## config.mk

```make
export PLATFORM = asap7
export DESIGN_NAME = mult_arbiter
export DESIGN_NICKNAME = d
export VERILOG_FILES = /design/src/rtl/mult_arbiter.sv
export SDC_FILE = /design/constraint.sdc
export NUM_CORES = 1
export LEC_CHECK = 0
export BUFFER_PORTS_ARGS = -buffer_cell BUFx2_ASAP7_75t_R
export CAP_MARGIN = 5
export CELL_PAD_IN_SITES_DETAIL_PLACEMENT = 1
export CELL_PAD_IN_SITES_GLOBAL_PLACEMENT = 1
export CORE_ASPECT_RATIO = 0.75
export CORE_MARGIN = 0.75
export CORE_UTILIZATION = 43
export CORNER = WC
export CTS_BUF_LIST = BUFx4_ASAP7_75t_R
export DETAILED_ROUTE_END_ITERATION = 12
export PLACE_DENSITY_LB_ADDON = 0.1
export SETUP_SLACK_MARGIN = 20.0
export SYNTH_ARGS = -nofsm -noshare
export SYNTH_HDL_FRONTEND = slang
export SYNTH_SLANG_ARGS = --single-unit
```

## constraint.sdc

```tcl
# times in ps, capacitances in fF
create_clock -name Clk -period 575 [get_ports Clk]
set_input_delay 0 -clock Clk [delete_from_list [all_inputs] [get_ports Clk]]
set_output_delay 0 -clock Clk [all_outputs]
set_load 0.5 [all_outputs]
```

## src/rtl/mult_arbiter.sv

```systemverilog
// Round-robin arbiter that shares one shift-add multiplier between two requesters,
// with a watchdog that ends a transaction whose Mul_Done never arrives.
module mult_arbiter #(
  parameter int N       = 4,
  parameter int MAX_CYC = 64
) (
  input  logic           Clk,
  input  logic           Rst,
  input  logic           Req0,
  input  logic [N-1:0]   A0,
  input  logic [N-1:0]   B0,
  output logic           Ack0,
  output logic           Valid0,
  input  logic           Req1,
  input  logic [N-1:0]   A1,
  input  logic [N-1:0]   B1,
  output logic           Ack1,
  output logic           Valid1,
  output logic [2*N-1:0] Result,
  output logic           Err,
  output logic           Mul_St,
  output logic [N-1:0]   Mul_A,
  output logic [N-1:0]   Mul_B,
  input  logic           Mul_Idle,
  input  logic           Mul_Done,
  input  logic [2*N-1:0] Mul_P,
  output logic [1:0]     dbg_state
);

  // Handshake: Req/A/B are held until the one-cycle Ack pulse, which coincides
  // with Mul_St; Valid pulses once per accepted request, Err qualifies it.

  localparam int WD_W = $clog2(MAX_CYC);
  localparam logic [WD_W-1:0] WD_LAST = WD_W'(MAX_CYC - 1);

  typedef enum logic [1:0] {
    S_IDLE  = 2'd0,
    S_START = 2'd1,
    S_BUSY  = 2'd2,
    S_RESP  = 2'd3
  } state_e;

  state_e            state_q, state_d;
  logic              own_q, own_d;
  logic              last_q, last_d;
  logic [WD_W-1:0]   wd_q, wd_d;
  logic [2*N-1:0]    result_q, result_d;
  logic              err_q, err_d;
  logic [N-1:0]      mul_a_q, mul_a_d;
  logic [N-1:0]      mul_b_q, mul_b_d;

  logic              grant1;
  logic [WD_W-1:0]   wd_inc;

  always_ff @(posedge Clk) begin
    if (Rst) begin
      state_q  <= S_IDLE;
      own_q    <= 1'b0;
      last_q   <= 1'b1;
      wd_q     <= '0;
      result_q <= '0;
      err_q    <= 1'b0;
      mul_a_q  <= '0;
      mul_b_q  <= '0;
    end else begin
      state_q  <= state_d;
      own_q    <= own_d;
      last_q   <= last_d;
      wd_q     <= wd_d;
      result_q <= result_d;
      err_q    <= err_d;
      mul_a_q  <= mul_a_d;
      mul_b_q  <= mul_b_d;
    end
  end

  // On a tie the port that was not served last wins.
  assign grant1 = Req1 && (!Req0 || !last_q);
  assign wd_inc = (wd_q == WD_LAST) ? wd_q : wd_q + 1'b1;

  always_comb begin
    state_d  = state_q;
    own_d    = own_q;
    last_d   = last_q;
    wd_d     = wd_q;
    result_d = result_q;
    err_d    = err_q;
    mul_a_d  = mul_a_q;
    mul_b_d  = mul_b_q;
    unique case (state_q)
      S_IDLE: begin
        if (Mul_Idle && (Req0 || Req1)) begin
          own_d   = grant1;
          mul_a_d = grant1 ? A1 : A0;
          mul_b_d = grant1 ? B1 : B0;
          state_d = S_START;
        end
      end
      S_START: begin
        wd_d    = '0;
        state_d = S_BUSY;
      end
      S_BUSY: begin
        if (Mul_Done) begin
          result_d = Mul_P;
          err_d    = 1'b0;
          state_d  = S_RESP;
        end else begin
          wd_d = wd_inc;
          if (wd_inc == WD_LAST) begin
            result_d = '0;
            err_d    = 1'b1;
            state_d  = S_RESP;
          end
        end
      end
      S_RESP: begin
        last_d  = own_q;
        state_d = S_IDLE;
      end
      default: state_d = S_IDLE;
    endcase
  end

  always_comb begin
    Mul_St    = (state_q == S_START);
    Ack0      = (state_q == S_START) && !own_q;
    Ack1      = (state_q == S_START) &&  own_q;
    Valid0    = (state_q == S_RESP)  && !own_q;
    Valid1    = (state_q == S_RESP)  &&  own_q;
    Result    = result_q;
    Err       = err_q;
    Mul_A     = mul_a_q;
    Mul_B     = mul_b_q;
    dbg_state = state_q;
  end

endmodule

```

# After elaboration in Yosys (flattened, before gate mapping)
# Index checks and enable logic that the tools add are counted.
[word_totals]
output_inout_bits = 24
word_cells = 48
input_bits = 30
register_bits = 27
ramBits = 0
latchBits = 0
romBits = 0
n_memories = 0
[classes]
shift = 0
n_div = 0
order_cmp = 0
n_addsub = 1
reduce_logical = 18
n_mux = 13
n_mul = 0
n_eq_ne = 8
bitwise = 0
[op_table]
columns = ["operator", "count"]
rows = [
  ["2-to-1 mux 8 bit", 2],
  ["== test 6 bit (second input constant)", 2],
  ["2-to-1 mux 6 bit", 2],
  ["one-hot mux 6 bit (2 select lines)", 1],
  ["2-to-1 mux 4 bit", 2],
  ["one-hot mux 2 bit (4 select lines)", 1],
  ["AND reduction 2 bit", 4],
  ["adder 6 x 1 -> 6 bit (second input constant)", 1],
  ["logical AND 1 bit", 6],
  ["2-to-1 mux 2 bit", 3],
  ["== test 2 bit (second input constant)", 2],
  ["inequality test 2 bit (second input constant)", 2],
  ["nonzero test 2 bit", 2],
  ["logical NOT 1 bit", 3],
  ["inequality test 3 bit (second input constant)", 1],
  ["== test 2 x 1 -> 1 bit (second input constant)", 1],
  ["logical NOT 2 bit", 1],
  ["logical OR 1 bit", 2],
  ["2-to-1 mux 1 bit", 2],
]

# Depth between registers and ports, before layout
# Gate-level depths: netlist of the first run.
[logic_depth]
word_depth = 6
ltp_mapped = 7
mapped_depth_nobuf = 4

# Worst setup path after synthesis of the first run
# No wires, ideal clock.
[synth_path]
kind = "register to register"
startpoint = "reg wd_q[4]"
endpoint = "reg result_q[0] (netlist: Result[0])"
slack_ps = 226.7
stages_incl_launch_ff = 6
n_path_buf = 1
t_arrival_ps = 339.8
cell_sequence = "DFFHQNx1 > OR3x1 > OR3x1 > AO21x1 > AO32x1 > BUFx2"
[synth_between]
elab_chain_len = 5
elab_cells_between_ends = 6
cone_classes = "add/sub (1); eq/ne (2); mux (1); reduce/logical (2)"
[synth_rtl]
columns = ["item", "line", "text"]
rows = [
  ["from (decl)", "46", "logic [WD_W-1:0] wd_q, wd_d;"],
  ["from (signal assigned)", "69", "wd_q <= wd_d;"],
  ["adder 6 x 1 -> 6 bit or == test 6 bit (tied branches)", "79", "assign wd_inc = (wd_q == WD_LAST) ? wd_q : wd_q + 1'b1;"],
  ["2-to-1 mux 6 bit *", "79", ""],
  ["== test 6 bit *", "110", "if (wd_inc == WD_LAST) begin"],
  ["nonzero test 2 bit (no line) *", "-", ""],
  ["AND reduction 2 bit (no line) *", "-", ""],
  ["to (signal assigned)", "70", "result_q <= result_d;"],
  ["to (decl)", "47", "logic [2*N-1:0] result_q, result_d;"],
]
# Mark *: on every way between the ends. The rest lies on a longest branch, timed or not.
# A chain may end at the register's enable or synchronous reset.

# Worst setup path in the final report of the first run
[layout_path]
startpoint = "reg state_q[1] (netlist: dbg_state[1])"
endpoint = "reg result_q[1] (netlist: Result[1])"
[layout_between]
elab_chain_len = 2
[layout_rtl]
columns = ["item", "line", "text"]
rows = [
  ["from (decl)", "43", "state_e state_q, state_d;"],
  ["from (signal assigned)", "66", "state_q <= state_d;"],
  ["== test 2 bit", "90", "unique case (state_q)"],
  ["AND reduction 2 bit (no line)", "-", ""],
]
# Every way passes these cells.

==> impl_metrics.yaml, run 1 <==
synthesis:
  syn_avg_cell_area_um2: 0.119
  synth_ff_type: "DFFHQNx1"
  ys_types: 26
  yosys.area.top_type: "DFFHQNx1"
  seq_area_frac_synth: 0.364
  yosys-top-cells-area: "DFFHQNx1 (36%), BUFx2 (8.4%), OA211x2 (7.0%), AND2x2 (6.9%), NAND2x1 (5.7%)"
  syn-cell-area_um2: 21.6
  synth-async-reset-ratio: 0
  synth_warnings: 1
  syn_nets: 211
  ys_ff_latch: 27
  synth_top_area_frac: 0.364
  syn_inst: 181
clocking:
  tritoncts: "built"
  root_buffer: "BUFx4"
  cts_repair_resize_count: 0
  h-tree-depth: 1
  cts.sinks: 27
  numCtsBuffers: 3
  clkLatencyLatePin_ps: 80
  clk_path_buf_depth: 2
  clkTransAtPathRegs_ps: 47
drt:
  drt_iter0_drc: 54
  viasPerCell: 6.02
  num_vias: 1751
  drt_wl_total_um: 465
  routedWlPerCell_um: 1.60
  drtAntennaViolNets: 0
  drt_pass1_iterations: 4
  drc_errors: 0
floorplan:
  rows: 22
  die_x_um: 9.69
  ios: 54
  start_util: 0.446
  dieArea_um2: 74.0
  fp.dieH_um: 7.64
  core_um2: 48.4
worst_hold_path:
  holdPathStages: 4
  hold_class: "input pin to flip-flop"
  hold-path-endpoint: "dbg_state[0]$_SDFFE_PP0P_"
  hold_start: "Req0"
sta:
  final_max_slew_viol_count: 0
  holdWs_ps: 0.637
  hold_viol: 0
  fin_crit_sh: 0.688
  setup-tns-final_ps: 0
  rsz0062_at_grt: "no"
  clock_skew_ps: 5.36
  relSlewSlack: 0.171
  post-route-min-period_ps: 395
  worst_pin_slew_ps: 265
  finalSetupViolCount: 0
  fmax_mhz: 2530
layout:
  n_antenna_cell: 0
  syn_to_final_growth_pct: 26.8
  layout.nets: 278
  drive_above_1_share: 0.551
setup_path:
  startpoint_type: "flip-flop"
  arrival_ps: 463
  critPathKind: "flip-flop to flip-flop"
  r2r-end: "Result[1]$_SDFFE_PP0P_"
  worst_r2r_path_depth: 5
  r2r-start: "dbg_state[1]$_SDFFE_PP0P_"
  crit_fanout: 10
  crit_path_end_kind: "flip-flop"
  crit_required_ps: 642
  rrSetupSlack_ps: 180
pwr:
  power_frac_clock: 0.238
  power_density_nw_per_um2: 3420
  power.internal_uw: 68.0
  power_leakage_nw: 353
  seqPwrFrac: 0.525
  power.net_switching_uw: 25.5
  vdd_drop_max_mv: 1.36
  swShare: 0.272
  comb_power_share: 0.237
grt:
  grt_pass1_vias: 1786
  grt_util_all_layers: 0.0799
  grt_max_degree: 31
  overflow: 0
  grt_pass1_wl_um: 754
run:
  drv_cap: 0
run_status:
  outcome: "finished, final reports clean"
placed_design:
  io_buffer_count: 53
  dp_hpwl_um: 323
  routabilityCongestion: 0.528
## cell type report
class                   instances  area [µm²]
flip-flops and latches         27        7.87
well taps                      44        1.28
clock buffers                   3       0.306
clock inverters                 1      0.0875
fillers                       398        21.0
multi-input cells              96        9.83
repair buffers                 92        6.71
inverters                      28        1.34
## metal layers
metal / GRT usage / vias to the layer above / part of all wire / routed length [µm]
M1: - / 717 / - / -
M2: 0.175 / 918 / 0.39 / 181
M4: 0.0320 / 33 / 0.080 / 37
M7: 0 / - / 0 / 0
M3: 0.154 / 83 / 0.48 / 221
M5: 0.0282 / 0 / 0.052 / 24
M6: 0 / 0 / 0 / 0
## synthesized netlist by cell type (2+ instances only)
library cell and n:
BUFx2 25, AND2x2 17, OR5x2 2, BUFx6f 2, OA211x2 13, AO32x1 10, OAI21x1 6, NOR2x1 3
OA21x2 3, OR3x1 6, INVx1 26, AO21x1 11, AND3x1 4, NAND2x1 14, AOI211x1 2, DFFHQNx1 27
## timing repair
item | 4_1_cts | 5_1_grt
endpoints found under the hold margin | 23 | 1
hold buffers | 38 | 1
setup buffers | 0 | 0
## power groups by stage
stage / Combinational [mW] / Clock (mW) / Sequential (mW)
detailed placement: 0.0183 / 0 / 0.0512
CTS: 0.0222 / 0.0230 / 0.0493
finish: 0.0222 / 0.0224 / 0.0493
global placement: 0.0181 / 0 / 0.0511
global route: 0.0238 / 0.0243 / 0.0495
floorplan: 0.0156 / 0 / 0.0501
## placed cells by master, fill, tap and decap left out, drive strengths merged
cell type | Yosys | routed
AND2 | 17 | 17
AO21 | 11 | 11
INV | 28 | 29
OR4 | 1 | 1
BUF | 30 | 95
NOR2 | 3 | 3
NAND3 | 1 | 1
AO32 | 10 | 10
DFFHQN | 27 | 27
AND4 | 1 | 1
OAI21 | 6 | 6
AOI211 | 2 | 2
AND3 | 4 | 4
OR3 | 6 | 6
NAND2 | 14 | 14
OR5 | 2 | 2
OA21 | 3 | 3
AOI21 | 1 | 1
OA211 | 13 | 13
OR2 | 1 | 1
## critical path, stage by stage (launching register included)
cell	delay [ps]
DFFHQNx1	150
INVx2	45
NAND2x1	48
AO21x1	64
AO32x1	45
BUFx2	28
## sequential cells by signal, indices dropped and copies added (netlist names)
signal / cells
Err: 1
Mul_A: 4
Mul_B: 4
Result: 8
dbg_state: 2
last_q: 1
own_q: 1
wd_q: 6
## cells by family (layout without fill, tap and decap cells)
group,Yosys count,count (layout),share of synthesized area
DFF,27,27,0.364
and+or+nand+nor,50,50,0.218
AOI/OAI and AO/OA,46,46,0.237
buffers and inverters,58,124,0.181
## per-stage QoR
| step | instance area, µm² | setup slack, ps | std cells | util | total power, mW |
|---|---|---|---|---|---|
| after floorplan | 21.6 | 227 | 181 | - | 0.0657 |
| after global placement | 24.2 | 204 | 248 | 0.499 | 0.0692 |
| after detailed placement | 24.2 | 197 | 248 | 0.499 | 0.0695 |
| after CTS | 27.4 | 180 | 290 | 0.565 | 0.0945 |
| after global routing | 27.4 | 160 | 291 | 0.566 | 0.0975 |
| final | 27.4 | 180 | 291 | 0.566 | 0.0939 |
## how the worst max path moves through the flow
stage               slack (ps)  cells after the start                       from                      to
detailed placement         197                      4  dbg_state[0]$_SDFFE_PP0P_    wd_q[3]$_SDFFE_PP0P_
finish                     180                      5  dbg_state[1]$_SDFFE_PP0P_  Result[1]$_SDFFE_PP0P_
global route               160                      5  dbg_state[1]$_SDFFE_PP0P_  Result[1]$_SDFFE_PP0P_
CTS                        180                      5  dbg_state[1]$_SDFFE_PP0P_  Result[5]$_SDFFE_PP0P_
floorplan                  227                      5       wd_q[4]$_SDFFE_PP0P_  Result[0]$_SDFFE_PP0P_
global placement           204                      4  dbg_state[0]$_SDFFE_PP0P_    wd_q[3]$_SDFFE_PP0P_
(Power assumes the default switching activity.)
==> inputs of run 2 (changes only) <==
CORE_UTILIZATION = 36   (was 43)
clock period = 340 ps   (was 575 ps; I/O delays follow)
==> run 2 against run 1 <==
  * Critical path type unchanged
  * Highest routed layer unchanged
  * Clock skew fell by 0.31 ps
  * Wire length is 4.3% higher
  * Combinational power is 110% higher
  * Hold slack improved by 7.9 ps
  * First-iteration DRC count is 65% lower
  * Critical endpoint is now Mul_A[0]$_SDFFE_PP0P_
  * Die area up 16%
  * Via count grew 7.3%
  * Critical path depth did not move
  * Global-route usage shrank 0.90 points
  * Sequential cell count is the same
  * Non-clock buffer count rose by 27
==> impl_metrics.yaml, run 2 (same netlist as run 1, synthesis figures left out) <==
grt:
  grt_max_degree: 26
  overflow: 0
  grt_pass1_wl_um: 787
  grt_pass1_vias: 1866
  grt_util_all_layers: 0.0708
clocking:
  numCtsBuffers: 3
  clkLatencyLatePin_ps: 80
  clkTransAtPathRegs_ps: 45
  clk_path_buf_depth: 2
  root_buffer: "BUFx4"
  tritoncts: "built"
  cts.sinks: 27
  h-tree-depth: 1
layout:
  drive_above_1_share: 0.606
  n_antenna_cell: 0
  syn_to_final_growth_pct: 39.7
  final.fill_count: 443
  largest_reg_flops: 8
  fin_cells: 322
  multi_input_area_um2: 9.90
  layout_common_cells: "BUFx2 (107), DFFHQNx1 (27), INVx1 (25), AND2x2 (17)"
  final_common_cell: "BUFx2"
  layout.nets: 305
  regArea_um2: 7.87
sta:
  fin_crit_sh: 0.951
  rsz0062_at_grt: "yes"
  fmax_mhz: 3090
  relSlewSlack: 0.687
  post-route-min-period_ps: 323
  finalSetupViolCount: 0
  worst_pin_slew_ps: 100
  hold_viol: 0
  final_max_slew_viol_count: 0
  clock_skew_ps: 5.05
drt:
  viasPerCell: 5.84
  wl_m2_um: 197
  routedWlPerCell_um: 1.51
  drtAntennaViolNets: 0
  drc_errors: 0
  m4_length_um: 31
  highest_layer: "M5"
  wl_m3_um: 236
  drt_iter0_drc: 19
  drt_pass1_iterations: 3
  drt_wl_total_um: 485
  num_vias: 1879
setup_path:
  crit_path_end_kind: "flip-flop"
  startpoint_type: "flip-flop"
  crit_fanout: 13
  critPathKind: "flip-flop to flip-flop"
  arrival_ps: 403
  crit_required_ps: 420
worst_hold_path:
  hold_class: "input pin to flip-flop"
floorplan:
  core_um2: 57.7
  dieArea_um2: 85.8
  fp.dieH_um: 8.21
  start_util: 0.374
  rows: 24
  ios: 54
  die_x_um: 10.4
placed_design:
  placed_cells: 264
  routabilityCongestion: 0.550
  io_buffer_count: 53
  dp_hpwl_um: 354
pwr:
  power_leakage_nw: 406
  vdd_drop_max_mv: 2.13
  finalPower_uw: 165
  power_density_nw_per_um2: 5460
run:
  drv_cap: 0
run_status:
  outcome: "finished, final reports clean"
## run 2: layout make-up
cell class	count	share of cell area
clock inverter	1	0.00290
multi-input combinational	96	0.328
inverter	28	0.0454
timing repair buffer	119	0.307
clock buffer	3	0.0101
sequential	27	0.261
tap	48	0.0464
## run 2: per-stage QoR
stage	area [µm²]	setup WS, ps	util	hold slack [ps]	TNS (ps)
2_1_floorplan	21.6	-3.44	-	-8.68	-25.5
3_3_place_gp	25.4	-9.07	0.439	33.2	-59.0
3_5_place_dp	25.4	-14.4	0.439	34.9	-92.5
4_1_cts	29.7	20.2	0.514	8.31	0
5_1_grt	30.2	10.7	0.523	10.2	0
6_report	30.2	16.8	0.523	8.57	0
## run 2: layer usage
layer / track usage / vias to the layer above
M7: 0 / -
M4: 0.0257 / 31
M1: - / 771
M6: 0 / 0
M2: 0.146 / 1008
M3: 0.148 / 69
M5: 0.0230 / 0
## run 2: final timing paths
kind,start,to,slack [ps],depth (start not counted)
worst max-delay path,dbg_state[0]$_SDFFE_PP0P_,Mul_A[0]$_SDFFE_PP0P_,17,5
worst min register to register,Result[1]$_SDFFE_PP0P_,Result[1]$_SDFFE_PP0P_,103,2
worst max register to register,dbg_state[0]$_SDFFE_PP0P_,Mul_A[0]$_SDFFE_PP0P_,17,5
worst min-delay path,Mul_Done,wd_q[3]$_SDFFE_PP0P_,9,5
## run 2: power breakdown
group / internal (mW) / total, mW / switching (mW)
Clock: 0.0138 / 0.0374 / 0.0236
Combinational: 0.0272 / 0.0457 / 0.0182
Sequential: 0.0790 / 0.0818 / 0.00268
## run 2: repair_timing
action / 4_1_cts / 5_1_grt
setup endpoints to repair: 23 / 26
setup buffers: 9 / 6
pin swaps: 3 / 14
hold buffers: 39 / 0
endpoints found under the hold margin: 24 / 0
resized for setup: 8 / 3
## run 2: critical path, cell delays in order (launching register included)
cell and delay [ps]:
DFFHQNx1 96, BUFx2 54, NAND3x2 59, BUFx2 48, NAND2x1 12, OA211x2 52
==> inputs of run 3 (changes only) <==
CORE_MARGIN = 2.5   (was 0.75)
==> run 3 against run 2 <==
  * The run now ends with setup timing unresolved
  * Clock power about the same
  * Final area up 1.0%
  * Maximum frequency down 5.3%
  * Sequential cell count unchanged
  * Critical endpoint is now Valid1
==> impl_metrics.yaml, run 3 (same netlist as run 1, synthesis figures left out) <==
run_status:
  outcome: "finished, violations left"
  violations: "setup timing"
sta:
  hold_viol: 0
  holdWs_ps: 2.57
  rsz0062_at_grt: "yes"
  fmax_mhz: 2930
  finalSetupViolCount: 1
  setup_ws_ps: -1.19
  clock_skew_ps: 4.56
  setup-tns-final_ps: -1.19
  worst_pin_slew_ps: 181
  post-route-min-period_ps: 341
  fin_crit_sh: 1.00
  relSlewSlack: 0.435
  final_max_slew_viol_count: 0
worst_hold_path:
  hold_class: "input pin to flip-flop"
  hold-path-endpoint: "dbg_state[0]$_SDFFE_PP0P_"
  hold_start: "Req0"
  holdPathStages: 4
setup_path:
  r2r-end: "wd_q[1]$_SDFFE_PP0P_"
  crit_fanout: 5
  worst_r2r_path_depth: 5
  rrSetupSlack_ps: 8
  critPathKind: "flip-flop to output pin"
  r2r-start: "dbg_state[0]$_SDFFE_PP0P_"
  arrival_ps: 341
  path_common_cell: "BUFx3"
  startpoint_type: "flip-flop"
  crit_path_end_kind: "output pin"
  slowest_delay_ps: 117
  crit_path_cell_trace: "BUFx3 -> OR3x1 -> INVx1 -> BUFx3"
  crit_required_ps: 340
  slowest_stage: "DFFHQNx1"
grt:
  grt_util_all_layers: 0.0439
  overflow: 0
  grt_pass1_wl_um: 928
  grt_max_degree: 21
  grt_pass1_vias: 1837
pwr:
  finalPower_uw: 166
  power_leakage_nw: 419
  power_density_nw_per_um2: 5450
  vdd_drop_max_mv: 1.66
clocking:
  clkTransAtPathRegs_ps: 44
  tritoncts: "built"
  root_buffer: "BUFx4"
  h-tree-depth: 1
  numCtsBuffers: 3
  cts.sinks: 27
  clkLatencyLatePin_ps: 80
  clk_path_buf_depth: 2
placed_design:
  routabilityCongestion: 0.498
  place_worst_setup_slack_ps: -15.6
  dp_hpwl_um: 441
  io_buffer_count: 53
drt:
  num_vias: 1841
  drt_pass1_iterations: 3
  wl_m2_um: 239
  drt_iter0_drc: 34
  drt_wl_total_um: 605
  routedWlPerCell_um: 1.89
  m4_length_um: 55
  viasPerCell: 5.75
  drc_errors: 0
  wl_m3_um: 280
  drtAntennaViolNets: 0
layout:
  final_core_util: 0.528
  layout_common_cells: "BUFx2 (99), DFFHQNx1 (27), INVx1 (25), AND2x2 (17), OA211x2 (13)"
  final_common_cell: "BUFx2"
  drive_above_1_share: 0.618
  regArea_um2: 7.87
  n_antenna_cell: 0
  final.fill_count: 443
  largest_reg_flops: 8
  layout.nets: 303
  multi_input_area_um2: 10.1
  syn_to_final_growth_pct: 41.1
floorplan:
  fp.dieH_um: 11.7
  rows: 24
  dieArea_um2: 163
  core_um2: 57.7
  die_x_um: 13.9
  ios: 54
  start_util: 0.374
run:
  drv_cap: 0
run 3: worst max path at each step:
stage / from / endpoint / slack, ps / cells past startpoint
after CTS: dbg_state[0]$_SDFFE_PP0P_ / Ack1 / -3 / 6
after detailed placement: dbg_state[0]$_SDFFE_PP0P_ / Mul_A[2]$_SDFFE_PP0P_ / -16 / 4
after global placement: dbg_state[0]$_SDFFE_PP0P_ / Mul_B[0]$_SDFFE_PP0P_ / -9 / 4
final: dbg_state[0]$_SDFFE_PP0P_ / Valid1 / -1 / 4
after floorplan: dbg_state[0]$_SDFFE_PP0P_ / wd_q[4]$_SDFFE_PP0P_ / -3 / 7
after global routing: dbg_state[0]$_SDFFE_PP0P_ / Valid1 / -13 / 4
run 3: per-stage QoR:
step	instance area [µm²]	instances
3_5_place_dp	25.0	261
2_1_floorplan	21.6	181
4_1_cts	29.6	313
5_1_grt	30.5	320
3_3_place_gp	25.0	261
6_report	30.5	320
run 3: area by class of cell:
cell class / count / area share
multi-input combinational: 96 / 0.333
tap: 48 / 0.0459
timing repair buffer: 117 / 0.305
inverter: 28 / 0.0449
clock buffer: 3 / 0.0100
sequential: 27 / 0.258
clock inverter: 1 / 0.00287
run 3: worst max-delay path: cells and delay by family, from the launching register on:
kind	cells	cell delay, ps
AND/OR/NAND/NOR	1	47
flip-flops	1	117
buffers and inverters	3	97
run 3: layer usage:
metal / track usage / share of wire / vias up
M1: - / - / 767
M2: 0.0929 / 0.40 / 969
M3: 0.0820 / 0.46 / 76
M4: 0.0258 / 0.091 / 29
M5: 0.0135 / 0.050 / 0
M6: 0 / 0 / 0
M7: 0 / 0 / -
run 3: repair_timing:
action	CTS	global route
hold endpoints to repair	23	0
hold buffers	37	0
gates cloned	1	0
pin swaps	8	8
gates resized for setup	20	7
endpoints found under the setup margin	25	27
setup buffers	10	7
run 3: where the power goes:
group	internal (mW)	switching (mW)	leakage (nW)
clock network	0.0138	0.0236	6.36
logic	0.0278	0.0186	341
registers	0.0790	0.00303	71.6
